==> src/rtl/icache_miss_responder.sv <==
// Memory-side I-cache miss responder: queues miss requests and fetches each line word-by-word in FIFO order.
// Latency: line valid the cycle after its last data word; miss2mem stalls when full, the line is held until accepted.
module icache_miss_responder #(
  parameter int BA_BITS         = 7,
  parameter int WID_BITS        = 2,
  parameter int FIFO_DEPTH      = 4,
  parameter int FIFO_DEPTH_BITS = 2,
  parameter int WORDS_PER_LINE  = 4,
  parameter int WORD_IDX_BITS   = 2,
  parameter int WORD_BITS       = 32
) (
  input  logic                                clk,
  input  logic                                rst_n,
  input  logic                                miss2mem_valid_i,
  output logic                                miss2mem_ready_o,
  input  logic [BA_BITS-1:0]                  miss2mem_block_addr_i,
  input  logic [WID_BITS-1:0]                 miss2mem_instr_id_i,
  output logic                                mem_rd_req_valid_o,
  input  logic                                mem_rd_req_ready_i,
  output logic [BA_BITS+WORD_IDX_BITS-1:0]    mem_rd_req_addr_o,
  input  logic                                mem_rd_rsp_valid_i,
  input  logic [WORD_BITS-1:0]                mem_rd_rsp_data_i,
  output logic                                miss_rsp_valid_o,
  input  logic                                miss_rsp_ready_i,
  output logic [BA_BITS-1:0]                  miss_rsp_block_addr_o,
  output logic [WID_BITS-1:0]                 miss_rsp_instr_id_o,
  output logic [WORDS_PER_LINE*WORD_BITS-1:0] miss_rsp_data_o
);

  localparam int CW = WORD_IDX_BITS + 1;
  localparam logic [CW-1:0] LP_WORDS   = CW'(WORDS_PER_LINE);
  localparam logic [CW-1:0] LP_LAST    = CW'(WORDS_PER_LINE - 1);
  localparam logic [CW-1:0] LP_CNT_ONE = CW'(1);
  localparam logic [FIFO_DEPTH_BITS-1:0] LP_PTR_ONE = FIFO_DEPTH_BITS'(1);
  localparam logic [FIFO_DEPTH_BITS:0]   LP_DEPTH   = (FIFO_DEPTH_BITS+1)'(FIFO_DEPTH);
  localparam logic [FIFO_DEPTH_BITS:0]   LP_FCNT_ONE = (FIFO_DEPTH_BITS+1)'(1);

  typedef struct packed {
    logic [BA_BITS-1:0]  block_addr;
    logic [WID_BITS-1:0] instr_id;
  } req_t;

  typedef enum logic [1:0] {
    S_IDLE  = 2'd0,
    S_FETCH = 2'd1,
    S_RESP  = 2'd2
  } state_t;

  state_t                     r_state;
  state_t                     w_state_nxt;
  req_t                       r_fifo [FIFO_DEPTH];
  logic [FIFO_DEPTH_BITS-1:0] r_wr_ptr;
  logic [FIFO_DEPTH_BITS-1:0] r_rd_ptr;
  logic [FIFO_DEPTH_BITS:0]   r_count;
  logic [CW-1:0]              r_issue_cnt;
  logic [CW-1:0]              r_recv_cnt;
  logic [WORD_BITS-1:0]       r_buf [WORDS_PER_LINE];

  req_t w_push_dat;
  req_t w_head;
  logic w_full;
  logic w_empty;
  logic w_push;
  logic w_pop;
  logic w_issue_fire;
  logic w_recv_en;
  logic w_cnt_clr;

  // Ready is held low while reset is asserted so no request is accepted into a cleared queue.
  assign w_full           = (r_count == LP_DEPTH);
  assign w_empty          = (r_count == '0);
  assign miss2mem_ready_o = rst_n && !w_full;
  assign w_push           = miss2mem_valid_i && miss2mem_ready_o;
  assign w_pop            = miss_rsp_valid_o && miss_rsp_ready_i;
  assign w_push_dat       = {miss2mem_block_addr_i, miss2mem_instr_id_i};
  assign w_head           = r_fifo[r_rd_ptr];
  assign w_issue_fire     = mem_rd_req_valid_o && mem_rd_req_ready_i;

  always_ff @(posedge clk or negedge rst_n) begin
    if (!rst_n) begin
      for (int i = 0; i < FIFO_DEPTH; i++) r_fifo[i] <= '0;
      r_wr_ptr <= '0;
      r_rd_ptr <= '0;
      r_count  <= '0;
    end else begin
      if (w_push) begin
        r_fifo[r_wr_ptr] <= w_push_dat;
        r_wr_ptr         <= r_wr_ptr + LP_PTR_ONE;
      end
      if (w_pop) r_rd_ptr <= r_rd_ptr + LP_PTR_ONE;
      case ({w_push, w_pop})
        2'b10:   r_count <= r_count + LP_FCNT_ONE;
        2'b01:   r_count <= r_count - LP_FCNT_ONE;
        default: r_count <= r_count;
      endcase
    end
  end

  always_ff @(posedge clk or negedge rst_n) begin
    if (!rst_n) r_state <= S_IDLE;
    else        r_state <= w_state_nxt;
  end

  always_comb begin
    w_state_nxt           = r_state;
    w_cnt_clr             = 1'b0;
    w_recv_en             = 1'b0;
    mem_rd_req_valid_o    = 1'b0;
    mem_rd_req_addr_o     = '0;
    miss_rsp_valid_o      = 1'b0;
    miss_rsp_block_addr_o = '0;
    miss_rsp_instr_id_o   = '0;
    case (r_state)
      S_IDLE: begin
        if (!w_empty) begin
          w_state_nxt = S_FETCH;
          w_cnt_clr   = 1'b1;
        end
      end
      S_FETCH: begin
        mem_rd_req_valid_o = (r_issue_cnt < LP_WORDS);
        mem_rd_req_addr_o  = {w_head.block_addr, r_issue_cnt[WORD_IDX_BITS-1:0]};
        w_recv_en          = mem_rd_rsp_valid_i && (r_recv_cnt < LP_WORDS);
        if (mem_rd_rsp_valid_i && (r_recv_cnt == LP_LAST)) w_state_nxt = S_RESP;
      end
      S_RESP: begin
        miss_rsp_valid_o      = 1'b1;
        miss_rsp_block_addr_o = w_head.block_addr;
        miss_rsp_instr_id_o   = w_head.instr_id;
        if (miss_rsp_ready_i) w_state_nxt = S_IDLE;
      end
      default: w_state_nxt = S_IDLE;
    endcase
  end

  always_ff @(posedge clk or negedge rst_n) begin
    if (!rst_n) begin
      r_issue_cnt <= '0;
      r_recv_cnt  <= '0;
    end else if (w_cnt_clr) begin
      r_issue_cnt <= '0;
      r_recv_cnt  <= '0;
    end else begin
      if (w_issue_fire) r_issue_cnt <= r_issue_cnt + LP_CNT_ONE;
      if (w_recv_en)    r_recv_cnt  <= r_recv_cnt + LP_CNT_ONE;
    end
  end

  // Only FETCH writes the line, so stray responses in IDLE/RESP cannot corrupt a held line.
  always_ff @(posedge clk or negedge rst_n) begin
    if (!rst_n) begin
      for (int i = 0; i < WORDS_PER_LINE; i++) r_buf[i] <= '0;
    end else if (w_recv_en) begin
      r_buf[r_recv_cnt[WORD_IDX_BITS-1:0]] <= mem_rd_rsp_data_i;
    end
  end

  for (genvar g = 0; g < WORDS_PER_LINE; g++) begin : g_line
    assign miss_rsp_data_o[WORD_BITS*(g+1)-1 -: WORD_BITS] = r_buf[g];
  end

endmodule
==> config.mk <==
export PLATFORM = asap7
export DESIGN_NAME = icache_miss_responder
export DESIGN_NICKNAME = d
export VERILOG_FILES = /design/src/rtl/icache_miss_responder.sv
export SDC_FILE = /design/constraint.sdc
export NUM_CORES = 1
export LEC_CHECK = 0
export BUFFER_PORTS_ARGS = -buffer_cell BUFx2_ASAP7_75t_R
export CORE_MARGIN = 0.75
export CORE_UTILIZATION = 55
export CORNER = TC
export CTS_BUF_LIST = BUFx4_ASAP7_75t_R
export CTS_CLUSTER_SIZE = 14
export DETAILED_ROUTE_END_ITERATION = 7
export HOLD_SLACK_MARGIN = 2.0
export PLACE_DENSITY_LB_ADDON = 0.15
export SYNTH_ARGS = -nofsm -noshare
export SYNTH_HDL_FRONTEND = slang
export SYNTH_SLANG_ARGS = --single-unit
==> constraint.sdc <==
# times in ps, capacitances in fF
create_clock -name clk -period 750 [get_ports clk]
set_input_delay 150 -clock clk [delete_from_list [all_inputs] [get_ports clk]]
set_output_delay 150 -clock clk [all_outputs]
set_load 10 [all_outputs]
* After elaboration in Yosys (flattened, before gate mapping)
Index checks and enable logic that the tools add are counted.
** Operators by class
- Add/subtract/negate cells :: 6
- Order comparisons :: 7
- Eq/ne operators :: 9
- Multiplexer cells :: 26
- Bitwise gates (word level) :: 3
- Reduce and logical (&&, ||, !) cells :: 15
** Operator list (count)
- bitwise mux 128 bit :: 1
- demux 32 bit (select 2 bit) :: 1
- bitwise mux 36 bit :: 1
- 2-to-1 mux 9 bit :: 4
- 2-to-1 mux 32 bit :: 1
- binary-select mux 9 bit (select 2 bit) :: 1
- demux 9 bit (select 2 bit) :: 1
- 2-to-1 mux 3 bit :: 4
- adder 3 x 1 -> 3 bit (second input constant) :: 3
- greater-or-equal comparator 3 bit (second input constant) :: 3
- NOT 2 -> 3 bit :: 3
- logical AND 1 bit :: 8
- 2-to-1 mux 2 bit :: 4
- 2-to-1 mux 7 bit :: 1
- less-than comparator 3 x 1 -> 1 bit (second input constant) :: 2
- less-than comparator 3 bit (second input constant) :: 2
- != test 2 bit (second input constant) :: 3
- case mux 2 bit (3 select lines) :: 1
- case mux 3 bit (2 select lines) :: 1
- nonzero test 2 bit :: 3
- 2-to-1 mux 1 bit :: 5
- adder 2 x 1 -> 2 bit (second input constant) :: 2
- == test 2 x 1 -> 1 bit (second input constant) :: 2
- == test 2 bit (second input constant) :: 2
- other kinds (7) :: 7
** Word-level totals
- Register bits after elaboration :: 179
- Input port bits :: 47
- Output and inout port bits :: 149
- Logic and storage cells :: 84

* Logic depth before layout (Yosys ltp)
Gate-level depths: netlist of run 1.
- Depth after elaboration :: 6
- Depth in mapped cells :: 8
- Gate-level depth less buffers :: 5

* Worst setup path before layout of run 1
Ideal clock, no wire load.
- Path kind :: register to output
- Start :: register r_rd_ptr[0]
- End :: output mem_rd_req_addr_o[5]
- Arrival time :: 227.8 ps
- Required time :: 600.0 ps
- Slack :: 372.2 ps
- Stages on the path, launching flop included :: 6
- Path buffers :: 2
- Cell sequence :: DFFASRHQNx1 > BUFx2 > BUFx2 > OA211x2 > AO21x1 > AND2x2
** Between the ends
- Longest elaborated chain between the ends :: 5
** RTL lines
- start: declaration :: RTL line 53 : logic [FIFO_DEPTH_BITS-1:0] r_rd_ptr;
- start signal: assignment :: RTL line 90 : if (w_pop) r_rd_ptr <= r_rd_ptr + LP_PTR_ONE;
- NOT 2 -> 3 bit (implied by the code) :: RTL line 76 : assign w_head = r_fifo[r_rd_ptr];
- binary-select mux 9 bit (select 2 bit) :: RTL line 76
- 2-to-1 mux 9 bit (implied by the code) (2 in series) :: RTL line 76
- 2-to-1 mux 9 bit :: RTL line 113 : case (r_state)
- end: declaration :: RTL line 20 : output logic [BA_BITS+WORD_IDX_BITS-1:0] mem_rd_req_addr_o,
No other way between the ends. The select of a mux whose other input is x is not followed.

* Worst setup path in the final report of run 1
- Start :: register r_rd_ptr[1]
- End :: output mem_rd_req_addr_o[5]
Same word-level chain as after synthesis.

==> summary.txt, run 1 <==
Logic synthesis
  – Most frequent cell after synthesis: DFFASRHQNx1
  – Asr flop ratio synth: 100%
  – Synth area leaders: DFFASRHQNx1 (57%), AO21x1 (13%), NOR2x1 (9.7%)
  – Post-synth top area cell: DFFASRHQNx1
  – Synth Cell Area: between 100 and 150 um^2
  – Post-synth top flop: DFFASRHQNx1
  – YS warnings: 1
  – Yosys top cell area share: 56.7%
  – Register area share after synthesis: ~57%
  – Synth cell types: 25
  – Yosys reg bits: roughly 180
  – Synth top cells by count: DFFASRHQNx1 (179), AO21x1 (174), INVx1 (159)
  – Cell count after synthesis: 825
  – Syn Area/Cell: 0.145 um^2

Timing
  – Worst-Margin Slew: 264 ps
  – Max Transition Viols Final: 0
  – Final Cycle Share: 68.2%
  – Unrepaired setup endpoints after global routing: false
  – Worst slew margin: 17.6%
  – F_max: 1.95 GHz
  – Setup TNS: 0 ps
  – Hold Slack: 56.7 ps
  – Setup violators final: 0
  – Hold Vio Cnt, Final: 0
  – Minimum clock period after layout: 512 ps
  – Clock Skew: 5.67 ps

Outcome
  – Status: finished, final reports clean

Worst setup path
  – Worst path max stage delay: 97 ps
  – Kind of critical path: flop to primary output
  – CP Max Fanout: 11
  – Cell Chain, Critical Path: INVx1, OA211x2, AO21x1, AND2x2, BUFx2
  – Critical Path Start Type: flop
  – Arrival time worst endpoint: about 360 ps
  – Worst path slowest cell: DFFASRHQNx1
  – Worst Path Required: 600 ps
  – Critical Path Sink Type: primary output

Clock network
  – Clk sinks: between 150 and 200
  – Root Buffer: BUFx4
  – Clock Tree Buf Depth: 2
  – Post-CTS resize count: 0
  – Post-CTS setup buffer count: 0
  – Hold_buf cts: 0
  – Clock latency on the worst-skew pair: roughly 76 ps
  – Clock Pin Slew Worst Setup and Hold Paths: 29 ps
  – # H-tree levels: 4
  – TritonCTS clock tree: built
  – CTS buffer count: 17

Die
  – Starting density of the core: 55.7%
  – Num ports: 196
  – Total core area: 215 um^2
  – Die ar.: 264 um^2
  – Die outline width: 16.3 um
  – Row Count: 54
  – Die height: roughly 16 um

Placement
  – Number of port buffers: just under 200
  – Detailed placement HPWL: roughly 1600 um
  – Placed Cells: 1268
  – RD Place Congestion: approximately 0.55

Final layout
  – Fillers: 1189
  – Register area: between 60 and 70 um^2
  – Final-stage net count: 1226
  – Cell Count, Final, Fillers Out: 1300
  – Share of cells above drive strength 1: 27.3%
  – Area taken by multi-input logic gates: 40.3 um^2
  – Area grow syn2layout: 20.8%
  – N_diodes: 0

Routing
  – Vias per cell: around 6.3
  – Routed wire length: 2290 um
  – Routed via count: around 8000
  – ANT nets after route: 0
  – Initial DRC Count: between 150 and 200
  – Routed WL per cell: around 1.8 um
  – Router iterations before antenna repair: 3
  – Drc violations: 0

Power
  – Max VDD drop: 0.00408 V
  – Lkg Pwr: 86.4 nW
  – Pwr Density: 12300 mW/mm^2

Global route
  – Vias in the first global route: 7392
  – Pin count of the biggest net entering global routing: 112
  – Grt ovf: 0
  – Global-route wire length before repair: 3640 um
  – Total track usage: between 10% and 20%

Job
  – Max cap viols: 0

Min path
  – Hold Path Class: flop to flop
## power by group
group | internal [W] | switching, W | leakage [nW]
clock | 0.0000532 | 0.000105 | 3.69
sequential | 0.000479 | 0.000101 | 30.8
combinational | 0.000353 | 0.000679 | 51.9
total | 0.000885 | 0.000885 | 86.4
## per-layer routing
layer	global-route usage (%)	routed length (um)
M2	26.0	840
M6	0	0
M7	0	0
M4	3.03	266
M3	20.4	1080
M5	3.77	106
## flip-flops by register name, indices dropped and copies added, names as in the netlist
signal and cells:
r_count 3, miss_rsp_data_o 128, r_state 2, r_recv_cnt 3, r_fifo 36, r_rd_ptr 2
r_wr_ptr 2, r_issue_cnt 3
## stage by stage
step	cell area [um^2]	utilization, %	power (W)	setup WS [ps]
finish	145	67.2	0.00177	238
global route	145	67.2	0.00183	223
CTS	145	67.2	0.00178	236
detailed placement	141	65.6	0.00162	285
global placement	141	65.6	0.00161	292
floorplan	127	-	0.00145	372
## cell usage in the layout (no fill, tap or decap)
cell type	count
INVx2	2
NOR3x1	1
OR4x1	1
BUFx5	1
INVx1	159
OAI21x1	1
INVx3	4
NOR2x1	133
OR3x1	4
XNOR2x2	8
INVx6	3
AO21x1	174
AOI21x1	2
OA21x2	15
OA211x2	12
INVx5	2
BUFx2	194
INVx4	2
DFFASRHQNx1	179
BUFx6f	2
AND2x4	1
BUFx3	3
AND2x2	53
NAND2x1	23
BUFx4	18
AND5x1	3
TIEHIx1	179
CKINVDCx5p33	2
AND3x1	8
OR3x2	1
XOR2x2	2
## final cells by class
type,count,share of cell area [%]
clock buffer,18,1.27
multi-input combinational,442,27.9
clock inverter,14,1.18
sequential,179,47.0
inverter,160,4.86
tap,108,2.18
tie,179,5.42
timing repair buffer,200,10.3
## cell families (layout without fill, tap and decap cells)
kind of cell / after synthesis / count (layout) / share of synthesized area (%)
compound gates: 204 / 204 / 15.5
simple gates: 228 / 228 / 16.9
buf+inv: 203 / 392 / 9.59
xor+xnor: 10 / 10 / 1.34
flops: 179 / 179 / 56.7
other cells: 1 / 179 / 0.0365
## worst paths after layout
path                                 from                    to  slack [ps]  depth (start not counted)
max                           r_rd_ptr[1]  mem_rd_req_addr_o[5]         238                          5
min                        r_issue_cnt[2]        r_issue_cnt[2]          57                          1
max reg2reg                    r_state[1]   miss_rsp_data_o[54]         352                          6
min reg2reg                r_issue_cnt[2]        r_issue_cnt[2]          57                          1
max in group asynchronous           rst_n   miss_rsp_data_o[42]         467                          2
min in group asynchronous           rst_n   miss_rsp_data_o[73]          70                          1
## worst max-delay path, delay by kind of cell, from the launching register on
kind            cells  cell delay [ps]
compound gates      2               80
buf+inv             2               82
flops               1               97
simple gates        1               23
Power figures use the tool's default switching activity.
==> run 2: changes to the inputs <==
==> constraint.sdc (replaced) <==
# times in ps, capacitances in fF
create_clock -name clk -period 523 [get_ports clk]
set_input_delay 104.6 -clock clk [delete_from_list [all_inputs] [get_ports clk]]
set_output_delay 104.6 -clock clk [all_outputs]
set_load 10 [all_outputs]
==> run 2 against run 1 <==
Against the previous run: design area rose by 0.33%; combinational power rose by 45%; total power rose by 44%; worst setup slack got worse by 170 ps; register-to-register slack got worse by 200 ps; routed wire length rose by 1.8%; count of clock-buffer cells in the layout did not move.
==> summary.txt, run 2 (synthesis results as in run 1) <==
Final layout
  – Final-stage net count: 1229
  – Commonest non-fill, non-tap cell in the layout: BUFx2
  – Highest-count cells in the layout ignoring fill and taps: BUFx2 (194), DFFASRHQNx1 (179), TIEHIx1 (179)
  – N_diodes: 0
  – Share of cells above drive strength 1: 27.4%
  – Area grow syn2layout: 21.2%
  – Max reg flops: 128

Die
  – Num ports: approximately 200
  – Starting density of the core: 55.7%
  – Die ar.: 264 um^2
  – Die height: ~16 um
  – Total core area: between 200 and 250 um^2
  – Die outline width: 16.3 um
  – Row Count: 54

Global route
  – Vias in the first global route: 7517
  – Grt ovf: 0
  – Global-route wire length before repair: 3740 um
  – Total track usage: 11.1%
  – Pin count of the biggest net entering global routing: 107

Timing
  – Hold Vio Cnt, Final: 0
  – Setup violators final: 0
  – Worst-Margin Slew: 271 ps
  – F_max: 2.21 GHz
  – Worst slew margin: 15.3%
  – Minimum clock period after layout: between 400 and 500 ps
  – Clock Skew: 6.50 ps
  – Max Transition Viols Final: 0
  – Setup TNS: 0 ps
  – Final Cycle Share: 86.5%
  – Hold Slack: 27.0 ps
  – Unrepaired setup endpoints after global routing: false

Power
  – Max VDD drop: 0.00630 V
  – Lkg Pwr: approximately 87 nW
  – Pwr Density: 17500 mW/mm^2

Placement
  – Detailed placement HPWL: 1640 um
  – RD Place Congestion: 0.556
  – Number of port buffers: between 150 and 200

Clock network
  – Clk sinks: 179
  – Clock Tree Buf Depth: 2
  – Post-CTS setup buffer count: 0
  – Clock latency on the worst-skew pair: 78 ps
  – Hold_buf cts: 0
  – TritonCTS clock tree: built
  – CTS buffer count: 17
  – Clock Pin Slew Worst Setup and Hold Paths: approximately 29 ps
  – Post-CTS resize count: 0
  – # H-tree levels: 4
  – Root Buffer: BUFx4

Worst setup path
  – Kind of critical path: flop to primary output
  – Critical Path Sink Type: primary output
  – Critical Path Start Type: flop
  – Arrival time worst endpoint: 348 ps
  – CP Max Fanout: 38
  – Worst Path Required: 418 ps

Job
  – Max cap viols: 0

Routing
  – Routed wire length: about 2300 um
  – Routed WL per cell: 1.79 um
  – Vias per cell: 6.23
  – Routed via count: 8117
  – Initial DRC Count: 234
  – ANT nets after route: 0
  – Router iterations before antenna repair: 4
  – Drc violations: 0

Min path
  – Hold Path Class: input pin to asynchronous set/reset pin

Outcome
  – Status: finished, final reports clean
==> run 2: stage by stage <==
stage | cells | instance area, um^2 | power (W) | setup WS (ps) | utilization, %
finish | 1303 | 145 | 0.00254 | 70.7 | 67.5
global route | 1303 | 145 | 0.00262 | 61.0 | 67.5
CTS | 1303 | 145 | 0.00255 | 76.8 | 67.5
detailed placement | 1271 | 141 | 0.00233 | 120 | 65.7
global placement | 1271 | 141 | 0.00232 | 126 | 65.7
floorplan | 1003 | 127 | 0.00208 | 191 | -
==> run 2: layout make-up <==
cell class              instances  area (um^2)
fillers                      1198         69.9
flip-flops and latches        179         67.9
multi-input cells             442         40.3
repair buffers                203         15.1
tie cells                     179         7.83
inverters                     160         7.03
well taps                     108         3.15
clock inverters                14         1.87
clock buffers                  18         1.84
==> run 2: metal layers <==
layer  share of wire, %  track usage (%)  routed length [um]
M7                    0                0                   0
M6                    0                0                   0
M3                   50             22.1                1160
M2                   35             26.0                 810
M4                   12             3.48                 272
M5                  3.9             3.20                  91
==> run 2: worst max-delay path: stages, from the launching register on <==
cell and delay [ps]:
DFFASRHQNx1 59, BUFx3 56, NAND2x1 16, OA211x2 38
AO21x1 28, AND2x2 23, BUFx2 34
==> run 2: power breakdown <==
part	switching [W]	total, W	internal, W
registers	0.000139	0.000826	0.000687
clock network	0.000149	0.000224	0.0000755
logic	0.000984	0.00149	0.000507
==> run 2: final timing paths <==
kind / startpoint / endpoint / cells after the start / slack [ps]
max: r_rd_ptr[0] / mem_rd_req_addr_o[5] / 6 / 71
min: rst_n / miss_rsp_data_o[99] / 1 / 27
max reg2reg: r_state[1] / miss_rsp_data_o[123] / 5 / 149
min reg2reg: r_issue_cnt[2] / r_issue_cnt[2] / 1 / 56
max in group asynchronous: rst_n / miss_rsp_data_o[72] / 3 / 253
min in group clk: mem_rd_rsp_data_i[9] / miss_rsp_data_o[41] / 2 / 45
